--- config.mk ---
export PLATFORM = ihp-sg13g2
export DESIGN_NAME = rob_complete_arbiter_flat
export DESIGN_NICKNAME = d
export VERILOG_FILES = /design/src/rtl/rob_complete_arbiter_if.sv /design/src/rtl/rob_complete_arbiter.sv /design/src/flat_wrapper.sv
export SDC_FILE = /design/constraint.sdc
export NUM_CORES = 1
export LEC_CHECK = 0
export BUFFER_PORTS_ARGS = -buffer_cell sg13g2_buf_1
export CORE_UTILIZATION = 58
export DETAILED_ROUTE_END_ITERATION = 8
export PLACE_DENSITY = 0.83
export REMOVE_ABC_BUFFERS = 1
export SETUP_SLACK_MARGIN = 0.4
export SLEW_MARGIN = 10
export SYNTH_ARGS = -nofsm -noshare
export SYNTH_HDL_FRONTEND = slang
export SYNTH_SLANG_ARGS = --single-unit
--- constraint.sdc ---
create_clock -name clk -period 6.3 [get_ports clk]
set_clock_uncertainty 0.15 [all_clocks]
set_input_delay 0 -clock clk [delete_from_list [all_inputs] [get_ports clk]]
set_output_delay 0 -clock clk [all_outputs]
set_load 0.1 [all_outputs]
--- src/rtl/rob_complete_arbiter_if.sv ---
// rob_complete_arbiter_if: completion-source bus into the ROB completion arbiter
// and the registered ROB write port coming back out.
// The master side drives the three completion sources and flush.
// The slave side (the arbiter) drives the ROB write, the full flags and the status outputs.
interface rob_complete_arbiter_if #(
  parameter int IDX_W  = 4,
  parameter int DATA_W = 32
);
  logic                  in_flush;
  logic [2:0]            in_complete;
  logic [3*IDX_W-1:0]    in_complete_idx;
  logic [3*DATA_W-1:0]   in_complete_value;
  logic [8:0]            in_exception_vector;
  logic [2:0]            out_full;
  logic                  out_complete;
  logic [IDX_W-1:0]      out_complete_idx;
  logic [DATA_W-1:0]     out_complete_value;
  logic [2:0]            out_exception_vector;
  logic                  out_overflow;
  logic [15:0]           out_conflict_count;

  modport master (
    output in_flush, in_complete, in_complete_idx, in_complete_value, in_exception_vector,
    input  out_full, out_complete, out_complete_idx, out_complete_value,
           out_exception_vector, out_overflow, out_conflict_count
  );

  modport slave (
    input  in_flush, in_complete, in_complete_idx, in_complete_value, in_exception_vector,
    output out_full, out_complete, out_complete_idx, out_complete_value,
           out_exception_vector, out_overflow, out_conflict_count
  );
endinterface

--- src/rtl/rob_complete_arbiter.sv ---
// rob_complete_arbiter: owns the ROB completion write port. Three completion
// sources (ALU, load, multiply) each feed a small FIFO. A round-robin arbiter
// picks one FIFO head per cycle, and the pick goes out through a registered port.
// Optional feature macro: ROB_ARB_PERF_EN builds the conflict perf counter.
// When the macro is not defined, out_conflict_count is tied to zero.
module rob_complete_arbiter #(
  parameter int IDX_W  = 4,
  parameter int DATA_W = 32,
  parameter int DEPTH  = 2
) (
  input logic                  clk,
  input logic                  reset,
  rob_complete_arbiter_if.slave bus
);
  localparam int PTR_W = $clog2(DEPTH);
  localparam int CNT_W = PTR_W + 1;
  localparam logic [CNT_W-1:0] CNT_FULL = CNT_W'(DEPTH);

  // FIFO storage and pointers, one set per source
  logic [IDX_W-1:0]  idx_mem_q [3][DEPTH];
  logic [DATA_W-1:0] val_mem_q [3][DEPTH];
  logic [2:0]        exc_mem_q [3][DEPTH];
  logic [PTR_W-1:0]  wptr_q [3];
  logic [PTR_W-1:0]  wptr_d [3];
  logic [PTR_W-1:0]  rptr_q [3];
  logic [PTR_W-1:0]  rptr_d [3];
  logic [CNT_W-1:0]  cnt_q [3];
  logic [CNT_W-1:0]  cnt_d [3];
  logic [2:0]        full_q, full_d;
  logic [1:0]        rr_q, rr_d;

  // Registered ROB port and sticky status
  logic              out_complete_q, out_complete_d;
  logic [IDX_W-1:0]  out_idx_q, out_idx_d;
  logic [DATA_W-1:0] out_val_q, out_val_d;
  logic [2:0]        out_exc_q, out_exc_d;
  logic              ovf_q, ovf_d;

  logic [2:0]        nonempty_s;
  logic [2:0]        push_s;
  logic [2:0]        pop_s;
  logic              grant_valid_s;
  logic [1:0]        grant_s;

  // Candidates are the non-empty FIFOs; search starts at rr_q and wraps mod 3
  always_comb begin
    for (int s = 0; s < 3; s++) begin
      nonempty_s[s] = (cnt_q[s] != {CNT_W{1'b0}});
    end
    grant_valid_s = |nonempty_s;
    grant_s       = 2'd0;
    case (rr_q)
      2'd1:    grant_s = nonempty_s[1] ? 2'd1 : (nonempty_s[2] ? 2'd2 : 2'd0);
      2'd2:    grant_s = nonempty_s[2] ? 2'd2 : (nonempty_s[0] ? 2'd0 : 2'd1);
      default: grant_s = nonempty_s[0] ? 2'd0 : (nonempty_s[1] ? 2'd1 : 2'd2);
    endcase
  end

  // FIFO push/pop bookkeeping; full is judged on the pre-pop count, and flush wins over everything
  always_comb begin
    for (int s = 0; s < 3; s++) begin
      push_s[s] = bus.in_complete[s] && !full_q[s];
      pop_s[s]  = grant_valid_s && (grant_s == 2'(s));
      if (bus.in_flush) begin
        wptr_d[s] = {PTR_W{1'b0}};
        rptr_d[s] = {PTR_W{1'b0}};
        cnt_d[s]  = {CNT_W{1'b0}};
      end else begin
        wptr_d[s] = wptr_q[s] + PTR_W'(push_s[s]);
        rptr_d[s] = rptr_q[s] + PTR_W'(pop_s[s]);
        cnt_d[s]  = cnt_q[s] + CNT_W'(push_s[s]) - CNT_W'(pop_s[s]);
      end
      full_d[s] = (cnt_d[s] == CNT_FULL);
    end
    ovf_d = ovf_q | (|(bus.in_complete & full_q));
  end

  // Output register next state: the winner's head, or hold the data when there is no grant
  always_comb begin
    out_complete_d = 1'b0;
    out_idx_d      = out_idx_q;
    out_val_d      = out_val_q;
    out_exc_d      = out_exc_q;
    rr_d           = rr_q;
    if (bus.in_flush) begin
      out_complete_d = 1'b0;
      rr_d           = 2'd0;
    end else if (grant_valid_s) begin
      out_complete_d = 1'b1;
      out_idx_d      = idx_mem_q[grant_s][rptr_q[grant_s]];
      out_val_d      = val_mem_q[grant_s][rptr_q[grant_s]];
      out_exc_d      = exc_mem_q[grant_s][rptr_q[grant_s]];
      rr_d           = (grant_s == 2'd2) ? 2'd0 : (grant_s + 2'd1);
    end else begin
      out_complete_d = 1'b0;
      rr_d           = rr_q;
    end
  end

  // State registers: pointers, counts, flags and the ROB port
  always_ff @(posedge clk or posedge reset) begin
    if (reset) begin
      for (int s = 0; s < 3; s++) begin
        wptr_q[s] <= {PTR_W{1'b0}};
        rptr_q[s] <= {PTR_W{1'b0}};
        cnt_q[s]  <= {CNT_W{1'b0}};
      end
      full_q         <= 3'b000;
      rr_q           <= 2'd0;
      out_complete_q <= 1'b0;
      out_idx_q      <= {IDX_W{1'b0}};
      out_val_q      <= {DATA_W{1'b0}};
      out_exc_q      <= 3'b000;
      ovf_q          <= 1'b0;
    end else begin
      for (int s = 0; s < 3; s++) begin
        wptr_q[s] <= wptr_d[s];
        rptr_q[s] <= rptr_d[s];
        cnt_q[s]  <= cnt_d[s];
      end
      full_q         <= full_d;
      rr_q           <= rr_d;
      out_complete_q <= out_complete_d;
      out_idx_q      <= out_idx_d;
      out_val_q      <= out_val_d;
      out_exc_q      <= out_exc_d;
      ovf_q          <= ovf_d;
    end
  end

  // FIFO storage write; a flushed cycle discards its pushes
  always_ff @(posedge clk or posedge reset) begin
    if (reset) begin
      for (int s = 0; s < 3; s++) begin
        for (int e = 0; e < DEPTH; e++) begin
          idx_mem_q[s][e] <= {IDX_W{1'b0}};
          val_mem_q[s][e] <= {DATA_W{1'b0}};
          exc_mem_q[s][e] <= 3'b000;
        end
      end
    end else begin
      for (int s = 0; s < 3; s++) begin
        if (push_s[s] && !bus.in_flush) begin
          idx_mem_q[s][wptr_q[s]] <= bus.in_complete_idx[s*IDX_W +: IDX_W];
          val_mem_q[s][wptr_q[s]] <= bus.in_complete_value[s*DATA_W +: DATA_W];
          exc_mem_q[s][wptr_q[s]] <= bus.in_exception_vector[s*3 +: 3];
        end
      end
    end
  end

`ifdef ROB_ARB_PERF_EN
  logic [15:0] conf_q, conf_d;
  logic        multi_s;

  // Count cycles with two or more sources waiting; saturate, never cleared by flush
  always_comb begin
    multi_s = (nonempty_s[0] & nonempty_s[1]) | (nonempty_s[0] & nonempty_s[2]) |
              (nonempty_s[1] & nonempty_s[2]);
    if (!bus.in_flush && multi_s && (conf_q != 16'hFFFF)) begin
      conf_d = conf_q + 16'd1;
    end else begin
      conf_d = conf_q;
    end
  end

  // Conflict counter register
  always_ff @(posedge clk or posedge reset) begin
    if (reset) begin
      conf_q <= 16'h0000;
    end else begin
      conf_q <= conf_d;
    end
  end

  assign bus.out_conflict_count = conf_q;
`else
  assign bus.out_conflict_count = 16'h0000;
`endif

  assign bus.out_full             = full_q;
  assign bus.out_complete         = out_complete_q;
  assign bus.out_complete_idx     = out_idx_q;
  assign bus.out_complete_value   = out_val_q;
  assign bus.out_exception_vector = out_exc_q;
  assign bus.out_overflow         = ovf_q;
endmodule
--- src/flat_wrapper.sv ---
// flat-port wrapper written by rule: the top's interface ports become plain ports
module rob_complete_arbiter_flat 
#(
  parameter int IDX_W  = 4,
  parameter int DATA_W = 32,
  parameter int DEPTH  = 2
)
  (clk, reset, bus_in_flush, bus_in_complete, bus_in_complete_idx, bus_in_complete_value, bus_in_exception_vector, bus_out_full, bus_out_complete, bus_out_complete_idx, bus_out_complete_value, bus_out_exception_vector, bus_out_overflow, bus_out_conflict_count);
  rob_complete_arbiter_if #(.IDX_W(IDX_W), .DATA_W(DATA_W)) bus_i ();
  input logic clk;
  input logic reset;
  input wire logic [$bits(bus_i.in_flush)-1:0] bus_in_flush;
  input wire logic [$bits(bus_i.in_complete)-1:0] bus_in_complete;
  input wire logic [$bits(bus_i.in_complete_idx)-1:0] bus_in_complete_idx;
  input wire logic [$bits(bus_i.in_complete_value)-1:0] bus_in_complete_value;
  input wire logic [$bits(bus_i.in_exception_vector)-1:0] bus_in_exception_vector;
  output wire logic [$bits(bus_i.out_full)-1:0] bus_out_full;
  output wire logic [$bits(bus_i.out_complete)-1:0] bus_out_complete;
  output wire logic [$bits(bus_i.out_complete_idx)-1:0] bus_out_complete_idx;
  output wire logic [$bits(bus_i.out_complete_value)-1:0] bus_out_complete_value;
  output wire logic [$bits(bus_i.out_exception_vector)-1:0] bus_out_exception_vector;
  output wire logic [$bits(bus_i.out_overflow)-1:0] bus_out_overflow;
  output wire logic [$bits(bus_i.out_conflict_count)-1:0] bus_out_conflict_count;
  assign bus_i.in_flush = bus_in_flush;
  assign bus_i.in_complete = bus_in_complete;
  assign bus_i.in_complete_idx = bus_in_complete_idx;
  assign bus_i.in_complete_value = bus_in_complete_value;
  assign bus_i.in_exception_vector = bus_in_exception_vector;
  assign bus_out_full = bus_i.out_full;
  assign bus_out_complete = bus_i.out_complete;
  assign bus_out_complete_idx = bus_i.out_complete_idx;
  assign bus_out_complete_value = bus_i.out_complete_value;
  assign bus_out_exception_vector = bus_i.out_exception_vector;
  assign bus_out_overflow = bus_i.out_overflow;
  assign bus_out_conflict_count = bus_i.out_conflict_count;
  rob_complete_arbiter #(.IDX_W(IDX_W), .DATA_W(DATA_W), .DEPTH(DEPTH)) u_core (.clk(clk), .reset(reset), .bus(bus_i));
endmodule
==> reports/results.tsv, run 1 <==
metric	value	unit
Congestion Overflow GR	0	
Vias	10031	
slowest stage delay, CP	430	ps
PortBufs	166	
Skew-Pair Late Insertion Delay	310	ps
Core Util, Final	72.5	%
Routed Antenna Nets	0	
first-pass GRT wire length	78.3	mm
worst slew pin tran	848	ps
Synth Register Bits	292	
fmax	360	MHz
worst-case clock buffer depth	3	
cell family with most CP delay	buffers and inverters	
Placed Instances	1304	
die width	240	um
Root Buffer Master	buf_8	
Diodes inserted	0	
Post-CTS Setup Inserts	0	
critical path class	flop to flop	
setup_tns	0	ps
final std cells w/o fill	1478	
Final HPWL DP	36.3	mm
Post-Synthesis Cells	1089	
area leader, netlist	dfrbpq_1	
CP Depth	12	
syn_area_per_cell	22.4	um^2
Nets	1599	
drt wl/cell	34.6	um
vias per inst	6.79	
Slew headroom	66.2	%
Setup-failing EPs final	0	
Seq/Total Area, Yosys	58.8	%
tapcell count	0	
power density cells	267	nW/um^2
Tmin final	2780	ps
worst-path maximum fanout	8	
Num CTS Buffers	46	
Ys Warns	1	
RSZ-0062 raised after global routing	no	
max-fanout violation count	0	
drt first pass iters	4	
Die Y	240	um
Initial Util	59.4	%
Leak Pwr	977	nW
Peak VDD IR	3360	uV
Hold Crit Depth	4	
first-iteration detailed-routing DRC count	611	
# H-tree levels	3	
Max Cap Viol	0	
Worst EP required	6320	ps
CP Capture Type	flop	
worst path arrival time	2800	ps
Die Area	57600	um^2
commonest non-fill, non-tap cell in the layout	buf_1	
Worst Hold Class	input pin to flop	
initial antenna violation count	0	
slowest CP cell	nand3_1	
outcome	finished, final reports clean	
most used cell, CP	buf_1	
Power Total	7.94	mW
number of global-route vias before repair	10479	
Syn-to-layout area delta	21.9	%
Setup WS post-layout	3520	ps
DRC Markers	0	
core area	41000	um^2
critical path buffer and inverter count	5	
# rows	53	
Final Hold Fails	0	
area fraction of the dominant cell type after synthesis	58.8	%
Yosys cell types	35	
Reg2Reg Depth	12	
Sink Count	292	
FILL cells	1529	
period utilisation layout	44.1	%
top_reg_cell synth	dfrbpq_1	
CTS tree	done	
dominant cells by area after synthesis	dfrbpq_1 (59%), mux2_1 (21%), a22oi_1 (3.5%), a221oi_1 (2.6%), buf_1 (2.4%)	
Total GRT Usage	11.6	%
crit-path cells	or2_1, buf_1, o21ai_1, a22oi_1, nand3_1, buf_1, buf_1, buf_1, buf_1, a221oi_1, a21o_1, o21ai_1	
I/O pin cnt	183	
setup slack at placement	3620	ps
Startpoint Class	flop	
largest net degree at the start of global routing	9	
DRT Wirelength	51.2	mm
most frequent cells in the layout	buf_1 (308), dfrbpq_1 (292), mux2_1 (277)	
fraction of layout cells with a size suffix above 1	3.72	%
Placer Congestion	0.532	
max-slew violations	0	
Reg clk slew, reported paths	30	ps
Post-Syn Area	24400	um^2
## registers in the layout, indices dropped and copies added (netlist names)
signal                           count
u_core.exc_mem_q                    18
u_core.bus.out_overflow              1
u_core.wptr_q                        3
u_core.idx_mem_q                    24
u_core.val_mem_q                   192
u_core.rptr_q                        3
u_core.rr_q                          2
u_core.bus.out_complete_idx          4
u_core.bus.out_exception_vector      3
u_core.cnt_q                         6
u_core.bus.out_full                  3
u_core.bus.out_complete_value       32
u_core.bus.out_complete              1
## metal layers
layer | GRT usage, % | up-vias | part of all wire, % | routed length [um]
Metal5 | 0 | - | 0.047 | 24
Metal4 | 0.197 | 3 | 3.6 | 1840
Metal3 | 16.9 | 317 | 42 | 21400
Metal2 | 30.8 | 4799 | 54 | 27900
Metal1 | - | 4912 | - | -
## synth_stat cells, types with 8 or more instances
master	number
buf_1	80
nand2_1	50
nand3_1	8
a21oi_1	21
and2_1	17
mux2_1	277
nor3_1	23
dfrbpq_1	292
a221oi_1	44
a22oi_1	78
a21o_1	10
buf_8	11
o21ai_1	49
nor2_1	38
buf_2	10
inv_1	38
## through the flow
step / cell area [um^2] / hold WS [ps]
2_1_floorplan: 23400 / -97.3
3_3_place_gp: 25600 / 20.1
3_5_place_dp: 25600 / 29.9
4_1_cts: 29700 / 84.5
5_1_grt: 29700 / 91.4
6_report: 29700 / 114
## path summary, 6_finish.rpt
path	endpoint	slack [ps]	from
max in group asynchronous	u_core.bus.out_complete_value[25]	4010	reset
min in group asynchronous	u_core.val_mem_q[112]	200	reset
max reg2reg	u_core.bus.out_complete_value[29]	3520	u_core.cnt_q[3]
max	u_core.bus.out_complete_value[29]	3520	u_core.cnt_q[3]
min reg2reg	u_core.bus.out_complete_value[18]	130	u_core.bus.out_complete_value[18]
min	u_core.val_mem_q[63]	110	bus_in_complete_value[95]
## what timing repair did
item,4_1_cts,5_1_grt
hold buffers,124,0
endpoints found under the hold margin,250,0
resized for setup,0,0
## kinds of logic (layout without fill, tap and decap cells)
logic type | Yosys count | in the layout | synth area share [%]
compound gates | 203 | 203 | 9.29
other cells | 1 | 16 | 0.0298
flops | 292 | 292 | 58.8
xor+xnor | 9 | 9 | 0.537
buf+inv | 146 | 520 | 5.22
simple gates | 161 | 161 | 5.54
mux | 277 | 277 | 20.6
## power by group
part           internal (mW)  switching [mW]  total, mW
combinational           1.04            1.45       2.48
sequential              3.59           0.305       3.89
clock                   1.03           0.540       1.57
## final cells by class
type	instances	area, um^2	area share, %
Timing Repair Buffer	432	4260	14.3
Sequential cell	292	14300	48.2
Clock buffer	49	2030	6.83
Multi-Input combinational cell	650	8770	29.5
Tie cell	16	116	0.391
Inverter	38	207	0.697
Clock inverter	1	10.9	0.0367
## tightest hold or removal path, delay by kind of cell
kind / cells / cell delay (ps)
and+or+nand+nor: 1 / 40
buffers and inverters: 2 / 440
AOI/OAI and AO/OA: 1 / 40
Power figures use the tool's default switching activity.
==> inputs of run 2 (changes only) <==
- CORE_UTILIZATION: 58 -> 52
- PLACE_DENSITY: 0.83 -> 0.78
- clock period: 6.3 -> 2.48 ns (I/O delays scaled with it)
==> run 2 against run 1 <==
Effect of this change:
- hold slack lost 5.4 ps
- highest routed layer unchanged
- combinational power increased to 2.6 times the previous value
- critical path type unchanged
- sequential power rose to 2.5 times the previous value
==> reports/results.tsv, run 2 (synthesis results as in run 1) <==
metric	value	unit	change
# H-tree levels	3		unchanged
Total GRT Usage	10.4	%	-1.2 points
Peak VDD IR	7780	uV	+130%
worst path arrival time	2070	ps	-730 ps
Final Hold Fails	0		unchanged
period utilisation layout	82.5	%	+38 points
Skew-Pair Late Insertion Delay	310	ps	about the same
Worst EP required	2500	ps	-3820 ps
number of global-route vias before repair	10464		-0.14%
tapcell count	0		unchanged
Worst Hold Class	input pin to flop		
I/O pin cnt	183		unchanged
DRT Wirelength	50.6	mm	-1.1%
Initial Util	53.3	%	-6.2 points
Setup WS post-layout	434	ps	-3090 ps
Vias	9978		-0.53%
DRC Markers	0		unchanged
max reg flops	192		unchanged
Routed Antenna Nets	0		unchanged
largest net degree at the start of global routing	9		unchanged
drt wl/cell	33.6	um	-2.9%
first-iteration detailed-routing DRC count	740		+21%
Die Area	63200	um^2	+9.8%
Max Cap Viol	0		unchanged
hold slack	109	ps	-5.38 ps
Sink Count	292		unchanged
worst slew pin tran	630	ps	-219 ps
Root Buffer Master	buf_8		
Num CTS Buffers	46		unchanged
initial antenna violation count	0		unchanged
Syn-to-layout area delta	23.4	%	
Tmin final	2050	ps	-734 ps
worst-case clock buffer depth	3		unchanged
die width	251	um	+4.8%
commonest non-fill, non-tap cell in the layout	buf_1		
Nets	1627		+1.8%
Diodes inserted	0		unchanged
Placer Congestion	0.519		-2.3%
power density cells	675	nW/um^2	+150%
Metal2 Wirelength	27.4	mm	-1.7%
setup slack at placement	321	ps	-3300 ps
fmax	489	MHz	+36%
RSZ-0062 raised after global routing	yes		
Startpoint Class	flop		
core area	45700	um^2	+12%
PortBufs	166		unchanged
fraction of layout cells with a size suffix above 1	6.37	%	+2.7 points
outcome	finished, final reports clean		
drt first pass iters	5		+1
worst-path maximum fanout	8		unchanged
post-route cell area	30000	um^2	+1.2%
setup_tns	0	ps	unchanged
# rows	56		+5.7%
Cell Area, Placed	25900	um^2	+0.86%
Slew headroom	74.9	%	+8.7 points
Top reg by flops	u_core.val_mem_q		
max-fanout violation count	0		unchanged
CTS tree	done		
Power Total	20.3	mW	+160%
Reg clk slew, reported paths	30	ps	about the same
critical path class	flop to flop		
first-pass GRT wire length	76.6	mm	-2.1%
Setup-failing EPs final	0		unchanged
routed wl Metal4	1.34	mm	-27%
Congestion Overflow GR	0		unchanged
Final HPWL DP	37.3	mm	+2.5%
vias per inst	6.63		-2.4%
Die Y	251	um	+4.8%
max-slew violations	0		unchanged
most frequent cells in the layout	buf_1 (301), dfrbpq_1 (291), mux2_1 (277)		
wire length on Metal3	21.9	mm	+2.0%
Leak Pwr	1260	nW	+29%
CP Capture Type	flop		
-- run 2: area by class of cell --
cell class                 count  area (um^2)
sequential                   292        14300
clock buffer                  49         2030
inverter                      38          207
clock inverter                 1         10.9
tie                           16          116
multi-input combinational    650         8790
timing repair buffer         460         4580
fill                        1926        15700
-- run 2: power breakdown --
part | switching [mW] | internal (mW) | total, mW
clock network | 1.35 | 2.60 | 3.96
logic | 3.66 | 2.76 | 6.43
registers | 0.780 | 9.12 | 9.90
total | 5.80 | 14.5 | 20.3
-- run 2: final timing paths --
kind                                              startpoint                                end  slack (ps)  cells after the start
setup / recovery                             u_core.cnt_q[0]  u_core.bus.out_complete_value[18]         430                      9
hold / removal                    bus_in_exception_vector[6]                u_core.exc_mem_q[3]         110                      4
setup reg to reg                             u_core.cnt_q[0]  u_core.bus.out_complete_value[18]         430                      9
hold reg to reg            u_core.bus.out_complete_value[19]  u_core.bus.out_complete_value[19]         130                      2
max in group asynchronous                              reset               u_core.val_mem_q[91]         990                      7
min in group asynchronous                              reset               u_core.val_mem_q[48]         360                      3
-- run 2: per-stage QoR --
stage	cells	utilization, %
finish	1506	65.7
global placement	1324	56.5
floorplan	996	-
CTS	1500	65.5
global route	1506	65.7
detailed placement	1324	56.5
-- run 2: layer usage --
layer	GRT usage, %	vias up	share of wire [%]
Metal2	26.6	4723	54
Metal5	0	-	0.040
Metal4	0.0893	4	2.7
Metal3	16.0	277	43
Metal1	-	4974	-
-- run 2: critical path: stages, from the launching register on --
cell and delay, ps:
dfrbpq_1 250, or2_1 180, a221oi_1 150, buf_1 110, a221oi_1 170, a21o_1 300, buf_1 260, nor2_1 90
a221oi_1 140, o21ai_1 110
-- run 2: timing repair --
item                                   4_1_cts  5_1_grt
setup endpoints to repair                   17       31
pin swaps                                    1        3
hold buffers                               124        0
setup buffers                                2        6
endpoints found under the hold margin      251        0
resized for setup                            5       18
